===== src/rtl/bus_rr_arbiter_if.sv =====
// Purpose: request/grant bundle between the bus masters and the round-robin arbiter.
// Latency: wires only, no state.
// Backpressure: none; masters hold req high until they see their gnt bit.
interface bus_rr_arbiter_if #(
    parameter int N_REQ = 4
);
    localparam int ID_W = (N_REQ > 1) ? $clog2(N_REQ) : 1;

    logic [N_REQ-1:0] req;
    logic [N_REQ-1:0] gnt;
    logic [ID_W-1:0]  gnt_id;
    logic             bus_busy;
    logic             timeout;

    // master: the requester side; slave: the arbiter side
    modport master (
        output req,
        input  gnt,
        input  gnt_id,
        input  bus_busy,
        input  timeout
    );

    modport slave (
        input  req,
        output gnt,
        output gnt_id,
        output bus_busy,
        output timeout
    );
endinterface


===== src/rtl/bus_rr_arbiter.sv =====
// Purpose: round-robin grant of the shared bus, one owner at a time, one turnaround cycle between owners.
// Latency: req sampled in IDLE -> registered gnt one cycle later; optional revoke with BUS_ARB_TIMEOUT_EN.
// Backpressure: owner keeps the bus while its req stays high; other requesters wait, no preemption.
module bus_rr_arbiter #(
    parameter int N_REQ          = 4,
    parameter int TIMEOUT_CYCLES = 64
) (
    input  logic          clk,
    input  logic          rst_n,
    bus_rr_arbiter_if.slave bus
);
    localparam int ID_W = (N_REQ > 1) ? $clog2(N_REQ) : 1;

    if (N_REQ < 2 || N_REQ > 8 || TIMEOUT_CYCLES < 1) begin : g_bad_param
        $error("bus_rr_arbiter: illegal N_REQ or TIMEOUT_CYCLES");
    end

    typedef enum logic [1:0] {
        ST_IDLE  = 2'd0,
        ST_GRANT = 2'd1,
        ST_TURN  = 2'd2
    } state_t;

    state_t           state_q, state_d;
    logic [N_REQ-1:0] gnt_q, gnt_d;
    logic [ID_W-1:0]  gnt_id_q, gnt_id_d;
    logic             busy_q, busy_d;
    logic             timeout_q, timeout_d;
    logic [ID_W-1:0]  ptr_q, ptr_d;

    logic             win_vld;
    logic [ID_W-1:0]  win_id;
    logic [ID_W-1:0]  ptr_after_owner;
    logic             owner_req;
    logic             expire;

    // Scan requests starting at the priority pointer, wrapping back to 0.
    always_comb begin
        int              idx;
        logic [ID_W-1:0] sel;
        win_vld = 1'b0;
        win_id  = '0;
        idx     = 0;
        sel     = '0;
        for (int i = 0; i < N_REQ; i++) begin
            idx = int'(ptr_q) + i;
            if (idx >= N_REQ) begin
                idx = idx - N_REQ;
            end
            sel = ID_W'(idx);
            if (!win_vld && bus.req[sel]) begin
                win_vld = 1'b1;
                win_id  = sel;
            end
        end
    end

    assign owner_req       = bus.req[gnt_id_q];
    assign ptr_after_owner = (gnt_id_q == ID_W'(N_REQ - 1)) ? '0 : gnt_id_q + ID_W'(1);

`ifdef BUS_ARB_TIMEOUT_EN
    localparam int CNT_W = $clog2(TIMEOUT_CYCLES + 1);

    // cnt_q counts completed GRANT cycles; the current cycle is the last allowed one at T-1.
    logic [CNT_W-1:0] cnt_q, cnt_d;

    assign expire = (cnt_q >= CNT_W'(TIMEOUT_CYCLES - 1));

    always_comb begin
        cnt_d = cnt_q;
        if (state_q == ST_IDLE && win_vld) begin
            cnt_d = '0;
        end else if (state_q == ST_GRANT && cnt_q != CNT_W'(TIMEOUT_CYCLES)) begin
            cnt_d = cnt_q + CNT_W'(1);
        end
    end

    always_ff @(posedge clk or negedge rst_n) begin
        if (!rst_n) begin
            cnt_q <= '0;
        end else begin
            cnt_q <= cnt_d;
        end
    end
`else
    assign expire = 1'b0;
`endif

    always_comb begin
        state_d   = state_q;
        gnt_d     = gnt_q;
        gnt_id_d  = gnt_id_q;
        busy_d    = busy_q;
        timeout_d = 1'b0;
        ptr_d     = ptr_q;
        case (state_q)
            ST_IDLE: begin
                if (win_vld) begin
                    state_d  = ST_GRANT;
                    gnt_d    = N_REQ'(1) << win_id;
                    gnt_id_d = win_id;
                    busy_d   = 1'b1;
                end
            end
            ST_GRANT: begin
                // A release on the expiry edge takes precedence, so no timeout pulse then.
                if (!owner_req || expire) begin
                    state_d   = ST_TURN;
                    gnt_d     = '0;
                    busy_d    = 1'b0;
                    ptr_d     = ptr_after_owner;
                    timeout_d = owner_req;
                end
            end
            ST_TURN: begin
                state_d = ST_IDLE;
            end
            default: begin
                state_d = ST_IDLE;
                gnt_d   = '0;
                busy_d  = 1'b0;
            end
        endcase
    end

    always_ff @(posedge clk or negedge rst_n) begin
        if (!rst_n) begin
            state_q   <= ST_IDLE;
            gnt_q     <= '0;
            gnt_id_q  <= '0;
            busy_q    <= 1'b0;
            timeout_q <= 1'b0;
            ptr_q     <= '0;
        end else begin
            state_q   <= state_d;
            gnt_q     <= gnt_d;
            gnt_id_q  <= gnt_id_d;
            busy_q    <= busy_d;
            timeout_q <= timeout_d;
            ptr_q     <= ptr_d;
        end
    end

    assign bus.gnt      = gnt_q;
    assign bus.gnt_id   = gnt_id_q;
    assign bus.bus_busy = busy_q;
    assign bus.timeout  = timeout_q;
endmodule


===== src/flat_wrapper.sv =====
// flat-port wrapper written by rule: the top's interface ports become plain ports
module bus_rr_arbiter_flat 
#(
    parameter int N_REQ          = 4,
    parameter int TIMEOUT_CYCLES = 64
)
  (clk, rst_n, bus_req, bus_gnt, bus_gnt_id, bus_bus_busy, bus_timeout);
  bus_rr_arbiter_if #(.N_REQ(N_REQ)) bus_i ();
  input  logic clk;
  input  logic rst_n;
  input wire logic [$bits(bus_i.req)-1:0] bus_req;
  output wire logic [$bits(bus_i.gnt)-1:0] bus_gnt;
  output wire logic [$bits(bus_i.gnt_id)-1:0] bus_gnt_id;
  output wire logic [$bits(bus_i.bus_busy)-1:0] bus_bus_busy;
  output wire logic [$bits(bus_i.timeout)-1:0] bus_timeout;
  assign bus_i.req = bus_req;
  assign bus_gnt = bus_i.gnt;
  assign bus_gnt_id = bus_i.gnt_id;
  assign bus_bus_busy = bus_i.bus_busy;
  assign bus_timeout = bus_i.timeout;
  bus_rr_arbiter #(.N_REQ(N_REQ), .TIMEOUT_CYCLES(TIMEOUT_CYCLES)) u_core (.clk(clk), .rst_n(rst_n), .bus(bus_i));
endmodule

===== config.mk =====
export PLATFORM = ihp-sg13g2
export DESIGN_NAME = bus_rr_arbiter_flat
export DESIGN_NICKNAME = d
export VERILOG_FILES = /design/src/rtl/bus_rr_arbiter_if.sv /design/src/rtl/bus_rr_arbiter.sv /design/src/flat_wrapper.sv
export SDC_FILE = /design/constraint.sdc
export NUM_CORES = 1
export LEC_CHECK = 0
export BUFFER_PORTS_ARGS = -buffer_cell sg13g2_buf_2
export CORE_AREA = 30 30 93 96
export DETAILED_ROUTE_END_ITERATION = 8
export DIE_AREA = 0 0 123 126
export GPL_TIMING_DRIVEN = 1
export SLEW_MARGIN = 20
export SYNTH_ARGS = -nofsm -noshare
export SYNTH_HDL_FRONTEND = slang
export SYNTH_SLANG_ARGS = --single-unit

===== constraint.sdc =====
create_clock -name clk -period 0.9 [get_ports clk]
set_input_delay 0.045 -clock clk [delete_from_list [all_inputs] [get_ports clk]]
set_output_delay 0.045 -clock clk [all_outputs]
set_load 0.01 [all_outputs]

; Word-level counts from Yosys, hierarchy flattened
; Index checks and enable logic that the tools add are counted.
[totals]
ff_bits = 11
input_bits = 6
out_inout_bits = 8
elab_cells = 73
[op_classes]
n_addsub = 8
magnitude_cmp = 9
eq_ne = 5
shift = 1
muxes = 32
n_bitwise = 2
n_reduce_logical = 11
[ops]
columns = op, count
row1 = $mux W2, 11
row2 = $lt A2 B3 Y1 const B, 5
row3 = $pmux W4 S3, 1
row4 = $mux W1, 11
row5 = $bmux W1 S2, 5
row6 = $ge A3 B3 Y1 const B, 3
row7 = $mux W4, 2
row8 = $sub A2 B1 Y2 const B, 4
row9 = $add A2 B2 Y3 const B, 2
row10 = $reduce_and A2 Y1, 3
row11 = $eq A2 B2 Y1 const B, 2
row12 = $pmux W2 S2, 1
row13 = $shl A1 B2 Y4 const A, 1
row14 = $add A2 B1 Y3 const B, 1
row15 = $ge A2 B3 Y1 const B, 1
row16 = $logic_and A1 B1 Y1, 3
row17 = $logic_not A1 Y1, 3
row18 = $pmux W1 S3, 1
row19 = $reduce_and A3 Y1, 1
row20 = $add A2 B1 Y2 const B, 1
row21 = $eq A2 B1 Y1 const B, 1
row22 = $logic_not A2 Y1, 1
row23 = $ne A2 B1 Y1 const B, 1
row24 = $ne A2 B2 Y1 const B, 1
row25 = $not A1 Y1, 2

; Longest topological paths before layout
; Gate-level depths: netlist of run 1.
[logic_depth]
depth_word = 17
depth_mapped = 4
ltp_nobuf = 4

; Worst setup path before layout of run 1
; Ideal clock, no wire load.
[synth_timing]
path_type = reg2reg
start = register u_core.gnt_id_q[1] (netlist: u_core.bus.gnt_id[1])
end = register u_core.gnt_q[0] (netlist: u_core.bus.gnt[0])
setup_ns = 0.125
t_arrival_ns = 0.764
required_time_ns = 0.775
path_slack_ns = 0.012
path_stages_with_launch = 5
path_buffers = 0
synth_period_minus_slack_ns = 0.888
cell_sequence = dfrbpq_1 mux4_1 and2_2 o21ai_1 o21ai_1
[synth_via]
elab_chain_cells = 4
[synth_lines]
columns = item, line
row1 = "start, declared", bus_rr_arbiter.sv:26  ; logic [ID_W-1:0] gnt_id_q, gnt_id_d;
row2 = "start signal, assigned", bus_rr_arbiter.sv:137  ; gnt_id_q <= gnt_id_d;
row3 = $bmux W1 S2, bus_rr_arbiter.sv:58  ; assign owner_req = bus.req[gnt_id_q];
row4 = $mux W1 (implied by the code), bus_rr_arbiter.sv:58
row5 = $ne A2 B2 Y1 (no line), -
row6 = $reduce_and A3 Y1 (no line), -
row7 = "end signal, assigned", bus_rr_arbiter.sv:136  ; gnt_q <= gnt_d;
row8 = "end, declared", bus_rr_arbiter.sv:25  ; logic [N_REQ-1:0] gnt_q, gnt_d;
; No other way between the ends. The select of a mux whose other input is x is not followed.
; A chain may end at the register's enable or synchronous reset.

; Worst setup path after layout of run 1
[layout_timing]
start = register u_core.gnt_id_q[1] (netlist: u_core.bus.gnt_id[1])
end = register u_core.ptr_q[1]
[layout_via]
elab_chain_cells = 4
word_cells_on_any_way = 7
cone_classes = add/sub (1) / eq/ne (1) / mux (3) / bitwise (1) / reduce/logical (1)
[layout_lines]
columns = item, line
row1 = $bmux W1 S2, bus_rr_arbiter.sv:58
row2 = $mux W1 (implied by the code), bus_rr_arbiter.sv:58
row3 = $not A1 Y1 (no line), -
row4 = $reduce_and A2 Y1 (no line), -
row5 = "end signal, assigned", bus_rr_arbiter.sv:140  ; ptr_q <= ptr_d;
row6 = "end, declared", bus_rr_arbiter.sv:29  ; logic [ID_W-1:0] ptr_q, ptr_d;
; Several ways; a longest one is shown, not always the timed one. The select of a mux whose other input is x is not followed.

==> metrics, run 1 <==
yosys warns 1; layout cell share with drive strength beyond 1 30.9%; Cell Pwr Density 1610 nW/um2; min-delay worst type in -> async; Logic pwr share 36.1%; Synth top area share 51.8%; clock buffer depth 2; Initial Util 25.9%; gr usage total 1.93%; # nets final 88; number of unique standard cell types used by synthesis 23; vias in the first global route 473; DP Area 1180 um2; Layout area overhead 18.8%; global placer's final weighted congestion 0.485; 1st-iter DRT viols 37; skew final 10.3 ps; drt wl/cell 25.9 um; top post-synthesis cells by area dfrbpq_1 52%, o21ai_1 10%, nor2_1 4.9%, a21oi_1 4.4%, mux4_1 3.7%; wl on Metal2 1.20 mm; Multi-input gate area 475 um2; startpoint type of the worst setup path flop; Slowest-stage cell, CP mux4_1; # Max-Cap Violations 0; Synth Instances 60; number of port buffers 12; Post-Synthesis Cell Area 1040 um2; clk root buf buf_2; clock latency on the worst-skew pair 170 ps; Reg clk slew, reported paths 70 ps; Crit Path Max Fanout 5; Vias/cell 5.90; reg-to-reg critical path startpoint u_core.bus.gnt_id[1]; CORE AREA 4010 um2; crit share post-route 97.9%; Yosys reg bits 11; sequential-to-total area share from yosys stat 51.8%; gr ovfl total 0; DR WL Metal4 13 um; RSZ-0062 raised after global routing true; final setup vio count 0; worst path bufs/invs 1; Die Wd 123 um; # IOs 14; initial antenna violation count 0; syn nets 66; final core utilization 30.8%; DR pass1 iterations 4; # clock sinks 11; P_sw 0.000562 W; status complete, no violations; Peak supply drop 6820 uV; max-fanout violation count 0; Post-Syn Area per Cell 17.3 um2; # DRC 0; Largest stage delay, worst path 240 ps; crit path capture type flop; vias after detailed routing 478; std cell rows 17; Sw Ratio 28.3%; first-pass GRT wire length 3.21 mm; top sig layer Metal4; CP top delay family multiplexers; Max-slew headroom 91.0%; Die H 126 um; post-route cell area 1240 um2; commonest non-fill, non-tap cell in the layout buf_2; Leakage 176 nW; CTS tree done; fillcell total 280; Internal 0.00142 W; ANT cells 0; crit path DAT 930 ps; CTS Buf Count 3; CP Launch Point u_core.bus.gnt_id[1]; clock power share 8.5%; Setup Crit Path Kind reg -> reg; cell accounting for the most synthesized area dfrbpq_1; worst-path cell chain mux4_1 -> buf_2 -> nor2b_2 -> nor2_1 -> a21oi_1; crit path time final 881 ps; Detailed Place HPWL 1.72 mm; Antenna Nets Post-Route 0; Register Area 544 um2; fmax 1130 MHz; final wirelength 2.10 mm; tapcell count 0; Final Hold Fails 0; commonest non-fill, non-tap cells in the layout 16 x buf_2, 12 x o21ai_1, 8 x dfrbpq_1; Seq pwr share 55.3%; Clock H-tree levels 1; Worst Max-Slew Pin Slew 225 ps; Metal3 WL post-DR 888 um; Crit path required time 950 ps; die area 15,500 um2; Slew Limit Fails 0; largest net degree at the start of global routing 8
-- final timing paths --
path	cells after the start	to	slack (ps)
worst min register to register	2	u_core.bus.gnt[1]	310
worst min-delay path	1	u_core.ptr_q[0]	110
min in group clk	4	u_core.bus.gnt[0]	220
worst max-delay path	5	u_core.ptr_q[1]	20
max in group asynchronous	2	u_core.bus.gnt[2]	570
worst max register to register	5	u_core.ptr_q[1]	20
-- cell families (layout without fill, tap and decap cells) --
group | Yosys count | count (layout) | synth area share (%)
XOR/XNOR | 1 | 1 | 1.40
AND/OR/NAND/NOR | 20 | 20 | 18.3
other | 1 | 1 | 0.698
AO/OA/AOI/OAI | 19 | 19 | 17.6
buffers and inverters | 5 | 26 | 2.79
multiplexers | 3 | 3 | 7.33
flip-flops | 11 | 11 | 51.8
-- Yosys cell counts (all sizes together) --
library cell and instances:
a221oi 1, inv 4, nor4 1, or2 1
nand2b 2, dfrbpq 11, nand3b 1, tielo 1
and2 1, nor3 1, xnor2 1, mux4 1
o21ai 12, buf 1, nor2 7, a21oi 6
mux2 2, nand3 1, or4 2, nor2b 3
-- stage by stage --
stage	cells	setup slack (ps)	hold WS [ps]	TNS, ps	total power [W]
after floorplan	60	11.7	142	0	0.00152
after global placement	76	16.1	290	0	0.00178
after detailed placement	76	4.91	291	0	0.00180
after CTS	81	4.34	110	0	0.00198
after global routing	81	-35.6	105	-115	0.00211
final	81	18.7	112	0	0.00198
-- power by group through the flow --
stage          clock network (W)  logic [W]  registers (W)
3_5_place_dp                   0   0.000700        0.00110
4_1_cts                 0.000176   0.000713        0.00109
5_1_grt                 0.000189   0.000796        0.00112
6_report                0.000169   0.000717        0.00110
3_3_place_gp                   0   0.000689        0.00110
2_1_floorplan                  0   0.000396        0.00112
-- metal layers --
| metal | vias to the layer above | GRT usage, % |
|---|---|---|
| Metal5 | - | 0 |
| Metal4 | 0 | 0 |
| Metal3 | 8 | 3.15 |
| Metal2 | 209 | 4.78 |
| Metal1 | 261 | - |
-- timing repair --
item	4_1_cts	5_1_grt
endpoints found under the setup margin	2	8
pin swaps	0	2
hold buffers	0	0
setup buffers	1	0
gates resized for setup	1	5
-- flip-flops by register name, indices dropped and copies added, names as in the netlist --
register,cells
u_core.state_q,2
u_core.bus.gnt_id,2
u_core.bus.bus_busy,1
u_core.ptr_q,2
u_core.bus.gnt,4
-- cell type report --
class                   instances  share of cell area (%)
tie cells                       1                   0.587
repair buffers                 18                    12.5
flip-flops and latches         11                    44.1
multi-input cells              43                    38.5
inverters                       4                    1.76
clock buffers                   3                    2.20
clock inverters                 1                   0.441
Note: power is estimated with default switching activity, not from simulation.
==> inputs of run 2 (changes only) <==
Settings changed: RECOVER_POWER from default to 100.
==> run 2 against run 1 <==
Worst setup slack about the same. Register-to-register slack about the same. Flip-flop and latch count unchanged. Wire length decreased by 0.81%. Power decreased by 1.4%. Count of clock-buffer cells in the layout unchanged. Sequential power about the same. Die area unchanged. Critical path depth unchanged. Clock power about the same.
==> metrics, run 2 (synthesis results as in run 1) <==
number of port buffers 12 (unchanged); CTS tree done; 1st-iter DRT viols 27 (-27%); startpoint type of the worst setup path flop; fin worst setup slack 19.0 ps (+0.319 ps); Die Wd 123 um (unchanged); gr ovfl total 0 (unchanged); vias after detailed routing 476 (-0.42%); # clock sinks 11 (unchanged); minimum hold slack 198 ps (+86.2 ps); largest net degree at the start of global routing 8 (unchanged); R2R cell count 5 (unchanged); crit path capture type flop; Max-slew headroom 91.0% (unchanged); Metal3 WL post-DR 881 um (-0.79%); Die H 126 um (unchanged); status complete, no violations; final setup vio count 0 (unchanged); Detailed Place HPWL 1.72 mm (unchanged); DR pass1 iterations 4 (unchanged); # nets final 88 (unchanged); Peak supply drop 6700 uV (-1.8%); crit path DAT 930 ps (about the same); final wirelength 2.08 mm (-0.81%); Power, Total 0.00196 W (-1.4%); fmax 1140 MHz (about the same); CORE AREA 4010 um2 (unchanged); die area 15,500 um2 (unchanged); clk root buf buf_2; Leakage 177 nW (+0.36%); max FFs per register 4 (unchanged); Crit path required time 950 ps (about the same); fillcell total 279 (-0.36%); clock latency on the worst-skew pair 170 ps (about the same); Slew Limit Fails 0 (unchanged); # Max-Cap Violations 0 (unchanged); wl on Metal2 1.19 mm (-0.84%); Final Hold Fails 0 (unchanged); ANT cells 0 (unchanged); Multi-input gate area 475 um2 (unchanged); Worst Max-Slew Pin Slew 225 ps (unchanged); Vias/cell 5.88 (-0.42%); pre-CTS WS 4.91 ps (unchanged); gr usage total 1.93% (unchanged); TNS Setup 0 ps (unchanged); # DRC 0 (unchanged); max-fanout violation count 0 (unchanged); DR WL Metal4 13 um (unchanged); std cell rows 17 (unchanged); Reg clk slew, reported paths 70 ps (about the same); tapcell count 0 (unchanged); post-route cell area 1220 um2 (-1.0%); Setup Crit Path Kind reg -> reg; vias in the first global route 473 (unchanged); commonest non-fill, non-tap cells in the layout 12 x o21ai_1, 12 x buf_1, 9 x buf_2; min-delay worst type in -> async; crit share post-route 97.9% (about the same); layout cell share with drive strength beyond 1 22.2% (-8.6 points); # IOs 14 (unchanged); DP Area 1180 um2 (unchanged); drt wl/cell 25.7 um (-0.81%); initial antenna violation count 0 (unchanged); first-pass GRT wire length 3.21 mm (unchanged); skew final 12.6 ps (+2.35 ps); clock buffer depth 2 (unchanged); Layout area overhead 17.6%; Initial Util 25.9% (unchanged); crit path time final 881 ps (-0.319 ps); global placer's final weighted congestion 0.485 (unchanged); Register Area 544 um2 (unchanged); CTS Buf Count 3 (unchanged); Crit Path Max Fanout 5 (unchanged); Cell Pwr Density 1600 nW/um2 (-0.35%); RSZ-0062 raised after global routing true; Clock H-tree levels 1 (unchanged); Antenna Nets Post-Route 0 (unchanged)
## run 2: what timing repair did
item | CTS | global route
setup endpoints to repair | 2 | 8
pin swaps | 0 | 2
hold buffers | 0 | 0
setup buffers | 1 | 0
resized for setup | 1 | 5
## run 2: path summary, 6_finish.rpt
| kind | slack [ps] | end | start |
|---|---|---|---|
| min | 200 | u_core.bus.gnt_id[1] | rst_n |
| min reg2reg | 310 | u_core.bus.gnt[1] | u_core.bus.gnt[1] |
| max reg2reg | 20 | u_core.ptr_q[1] | u_core.bus.gnt_id[1] |
| max in group asynchronous | 480 | u_core.bus.gnt[2] | rst_n |
| min in group clk | 220 | u_core.bus.gnt[0] | bus_req[2] |
| max | 20 | u_core.ptr_q[1] | u_core.bus.gnt_id[1] |
## run 2: where the power goes
| part | switching (W) | total [W] | internal, W |
|---|---|---|---|
| combinational | 0.000344 | 0.000690 | 0.000346 |
| clock | 0.000100 | 0.000171 | 0.0000700 |
| sequential | 0.000115 | 0.00110 | 0.000982 |
## run 2: final cells by class
| class | count | area share, % |
|---|---|---|
| multi-input cells | 43 | 38.9 |
| repair buffers | 18 | 11.6 |
| tie cells | 1 | 0.593 |
| clock buffers | 3 | 2.23 |
| flip-flops and latches | 11 | 44.5 |
| clock inverters | 1 | 0.445 |
| inverters | 4 | 1.78 |
## run 2: worst max-delay path, cell delays in order, from the launching register on
cell and delay [ps]:
dfrbpq_2 210, mux4_1 240, buf_2 90, nor2b_2 100
nor2_1 60, a21oi_1 60
## run 2: stage by stage
step / cells / util, %
floorplan: 60 / -
global placement: 76 / 29.4
detailed placement: 76 / 29.4
CTS: 81 / 30.4
global route: 81 / 30.5
finish: 81 / 30.5
## run 2: metal layers
metal | share of wire [%] | global-route usage, % | up-vias
Metal1 | - | - | 262
Metal2 | 57 | 4.78 | 206
Metal5 | 0 | 0 | -
Metal4 | 0.62 | 0 | 0
Metal3 | 42 | 3.15 | 8
==> inputs of run 3 (changes only) <==
Settings changed: GPL_TIMING_DRIVEN 1 to default, TNS_END_PERCENT from default to 1.
Clock period 0.9 ns to 0.8 ns, I/O delays scaled along.
==> run 3 against run 2 <==
The flow now finishes with violations (setup timing). Flip-flop and latch count unchanged. Combinational power grew 15%. Sequential power is 11% higher. Maximum frequency shrank 0.27%. Wire length up 3.8%. Design area rose by 1.2%. Worst hold slack lost 96 ps. Core utilization up 0.36 points. Clock skew shrank 2.6 ps. Critical endpoint is now u_core.bus.gnt[3]. Critical path type unchanged. Non-clock buffer count is 3 higher.
==> metrics, run 3 (synthesis results as in run 1) <==
status finished with violations; failing checks setup timing; Die H 126 um (unchanged); std cell rows 17 (unchanged); clock power share 8.9% (+0.2 points); TNS Setup -342 ps (-342 ps); Detailed Place HPWL 1.77 mm (+2.6%); crit share post-route 110% (+13 points); crit path DAT 920 ps (about the same); clk root buf buf_2; Crit Path Max Fanout 6 (+1); layout cell share with drive strength beyond 1 20.2% (-2.0 points); vias after detailed routing 493 (+3.6%); Final Hold Fails 0 (unchanged); min-delay worst type in -> async; Power, Total 0.00221 W (+13%); CP Launch Point u_core.ptr_q[1]; Reg clk slew, reported paths 70 ps (about the same); first-pass GRT wire length 3.41 mm (+6.0%); Initial Util 25.9% (unchanged); fmax 1130 MHz (-0.27%); # DRC 0 (unchanged); Antenna Nets Post-Route 0 (unchanged); crit path capture type flop; Metal3 WL post-DR 1.05 mm (+19%); Leakage 176 nW (-0.53%); max-fanout violation count 0 (unchanged); # IOs 14 (unchanged); RR Endpoint u_core.bus.gnt[3]; # Max-Cap Violations 0 (unchanged); tapcell count 0 (unchanged); startpoint type of the worst setup path flop; commonest non-fill, non-tap cell in the layout buf_1; die area 15,500 um2 (unchanged); reg-to-reg critical path startpoint u_core.ptr_q[1]; final core utilization 30.9% (+0.36 points); global placer's final weighted congestion 0.488 (+0.68%); R2R Setup Slk -80 ps (-100 ps); gr ovfl total 0 (unchanged); vias in the first global route 506 (+7.0%); Vias/cell 5.87 (-0.13%); post-route cell area 1240 um2 (+1.2%); skew final 10.1 ps (-2.56 ps); final wirelength 2.16 mm (+3.8%); final setup vio count 8 (+8); fin worst setup slack -83.4 ps (-102 ps); top sig layer Metal4; number of port buffers 12 (unchanged); Seq pwr share 55.2% (-0.8 points); fillcell total 280 (+0.36%); gr usage total 2.01% (+0.077 points); R2R cell count 4 (-1); max FFs per register 4 (unchanged); CORE AREA 4010 um2 (unchanged); Layout area overhead 19.0%; P_sw 0.000625 W (+12%); Max-slew headroom 89.3% (-1.7 points); largest net degree at the start of global routing 9 (+1); Setup Crit Path Kind reg -> reg; clock latency on the worst-skew pair 170 ps (about the same); CTS tree done; DP Area 1200 um2 (+2.2%); initial antenna violation count 0 (unchanged); Worst Max-Slew Pin Slew 269 ps (+43.9 ps); Peak supply drop 11,400 uV (+71%); DR WL Metal4 1 um (-92%); 1st-iter DRT viols 10 (-63%); DR pass1 iterations 4 (unchanged); ANT cells 0 (unchanged); pre-CTS WS -87.8 ps (-92.7 ps); crit path time final 883 ps (+2.42 ps); Cell Pwr Density 1780 nW/um2 (+11%); Slew Limit Fails 0 (unchanged); Internal 0.00158 W (+13%); commonest non-fill, non-tap cells in the layout 15 x buf_1, 12 x o21ai_1, 9 x buf_2; Crit path required time 840 ps (-110 ps); # clock sinks 11 (unchanged); drt wl/cell 25.7 um (+0.13%); clock buffer depth 2 (unchanged); Logic pwr share 35.9% (+0.6 points); # nets final 91 (+3.4%); wl on Metal2 1.11 mm (-6.2%); CTS Buf Count 3 (unchanged); Die Wd 123 um (unchanged); Clock H-tree levels 1 (unchanged); RSZ-0062 raised after global routing true; Sw Ratio 28.3% (-0.25 points)
run 3: cell count changes in the layout (fill, tap and decap cells not counted), sizes merged:
cell,before,now
buf,21,24
run 3: how the worst max path moves through the flow:
stage,cells after the start,slack [ps],end
2_1_floorplan,4,-40,u_core.bus.gnt[0]
3_3_place_gp,4,-50,u_core.bus.gnt[1]
3_5_place_dp,4,-90,u_core.bus.gnt_id[1]
4_1_cts,4,-80,u_core.bus.gnt[3]
5_1_grt,4,-180,u_core.bus.gnt[1]
6_report,4,-80,u_core.bus.gnt[3]
run 3: metrics by stage:
| step | std cells | hold WS [ps] |
|---|---|---|
| floorplan | 60 | 137 |
| global placement | 79 | 236 |
| detailed placement | 79 | 242 |
| CTS | 84 | 57.0 |
| global route | 84 | 92.2 |
| finish | 84 | 102 |
run 3: what timing repair did:
action / 4_1_cts / 5_1_grt
pin swaps: 2 / 2
hold buffers: 0 / 0
endpoints found under the setup margin: 8 / 10
resized for setup: 2 / 1
setup buffers: 1 / 0
endpoints found under the hold margin: 0 / 0
run 3: cell type report:
class	count	area, um2	share of cell area (%)
clock buffer	3	27.2	2.20
timing repair buffer	21	163	13.2
inverter	4	21.8	1.76
sequential	11	544	44.0
clock inverter	1	5.44	0.440
multi-input combinational	43	468	37.8
tie	1	7.26	0.587
run 3: power groups by stage:
stage / clock [W] / sequential, W / combinational (W)
CTS: 0.000206 / 0.00122 / 0.000840
finish: 0.000197 / 0.00122 / 0.000791
detailed placement: 0 / 0.00123 / 0.000818
floorplan: 0 / 0.00127 / 0.000444
global placement: 0 / 0.00122 / 0.000804
global route: 0.000236 / 0.00124 / 0.000897
run 3: critical path, cell delays in order, from the launching register on:
cell and delay [ps]:
dfrbpq_2 230, mux2_1 140, o21ai_1 70, or4_1 210, o21ai_1 100
run 3: per-layer routing:
metal   track usage [%]  vias up
Metal1                -      268
Metal2             4.48      223
Metal3             3.65        2
Metal4                0        0
Metal5                0        -
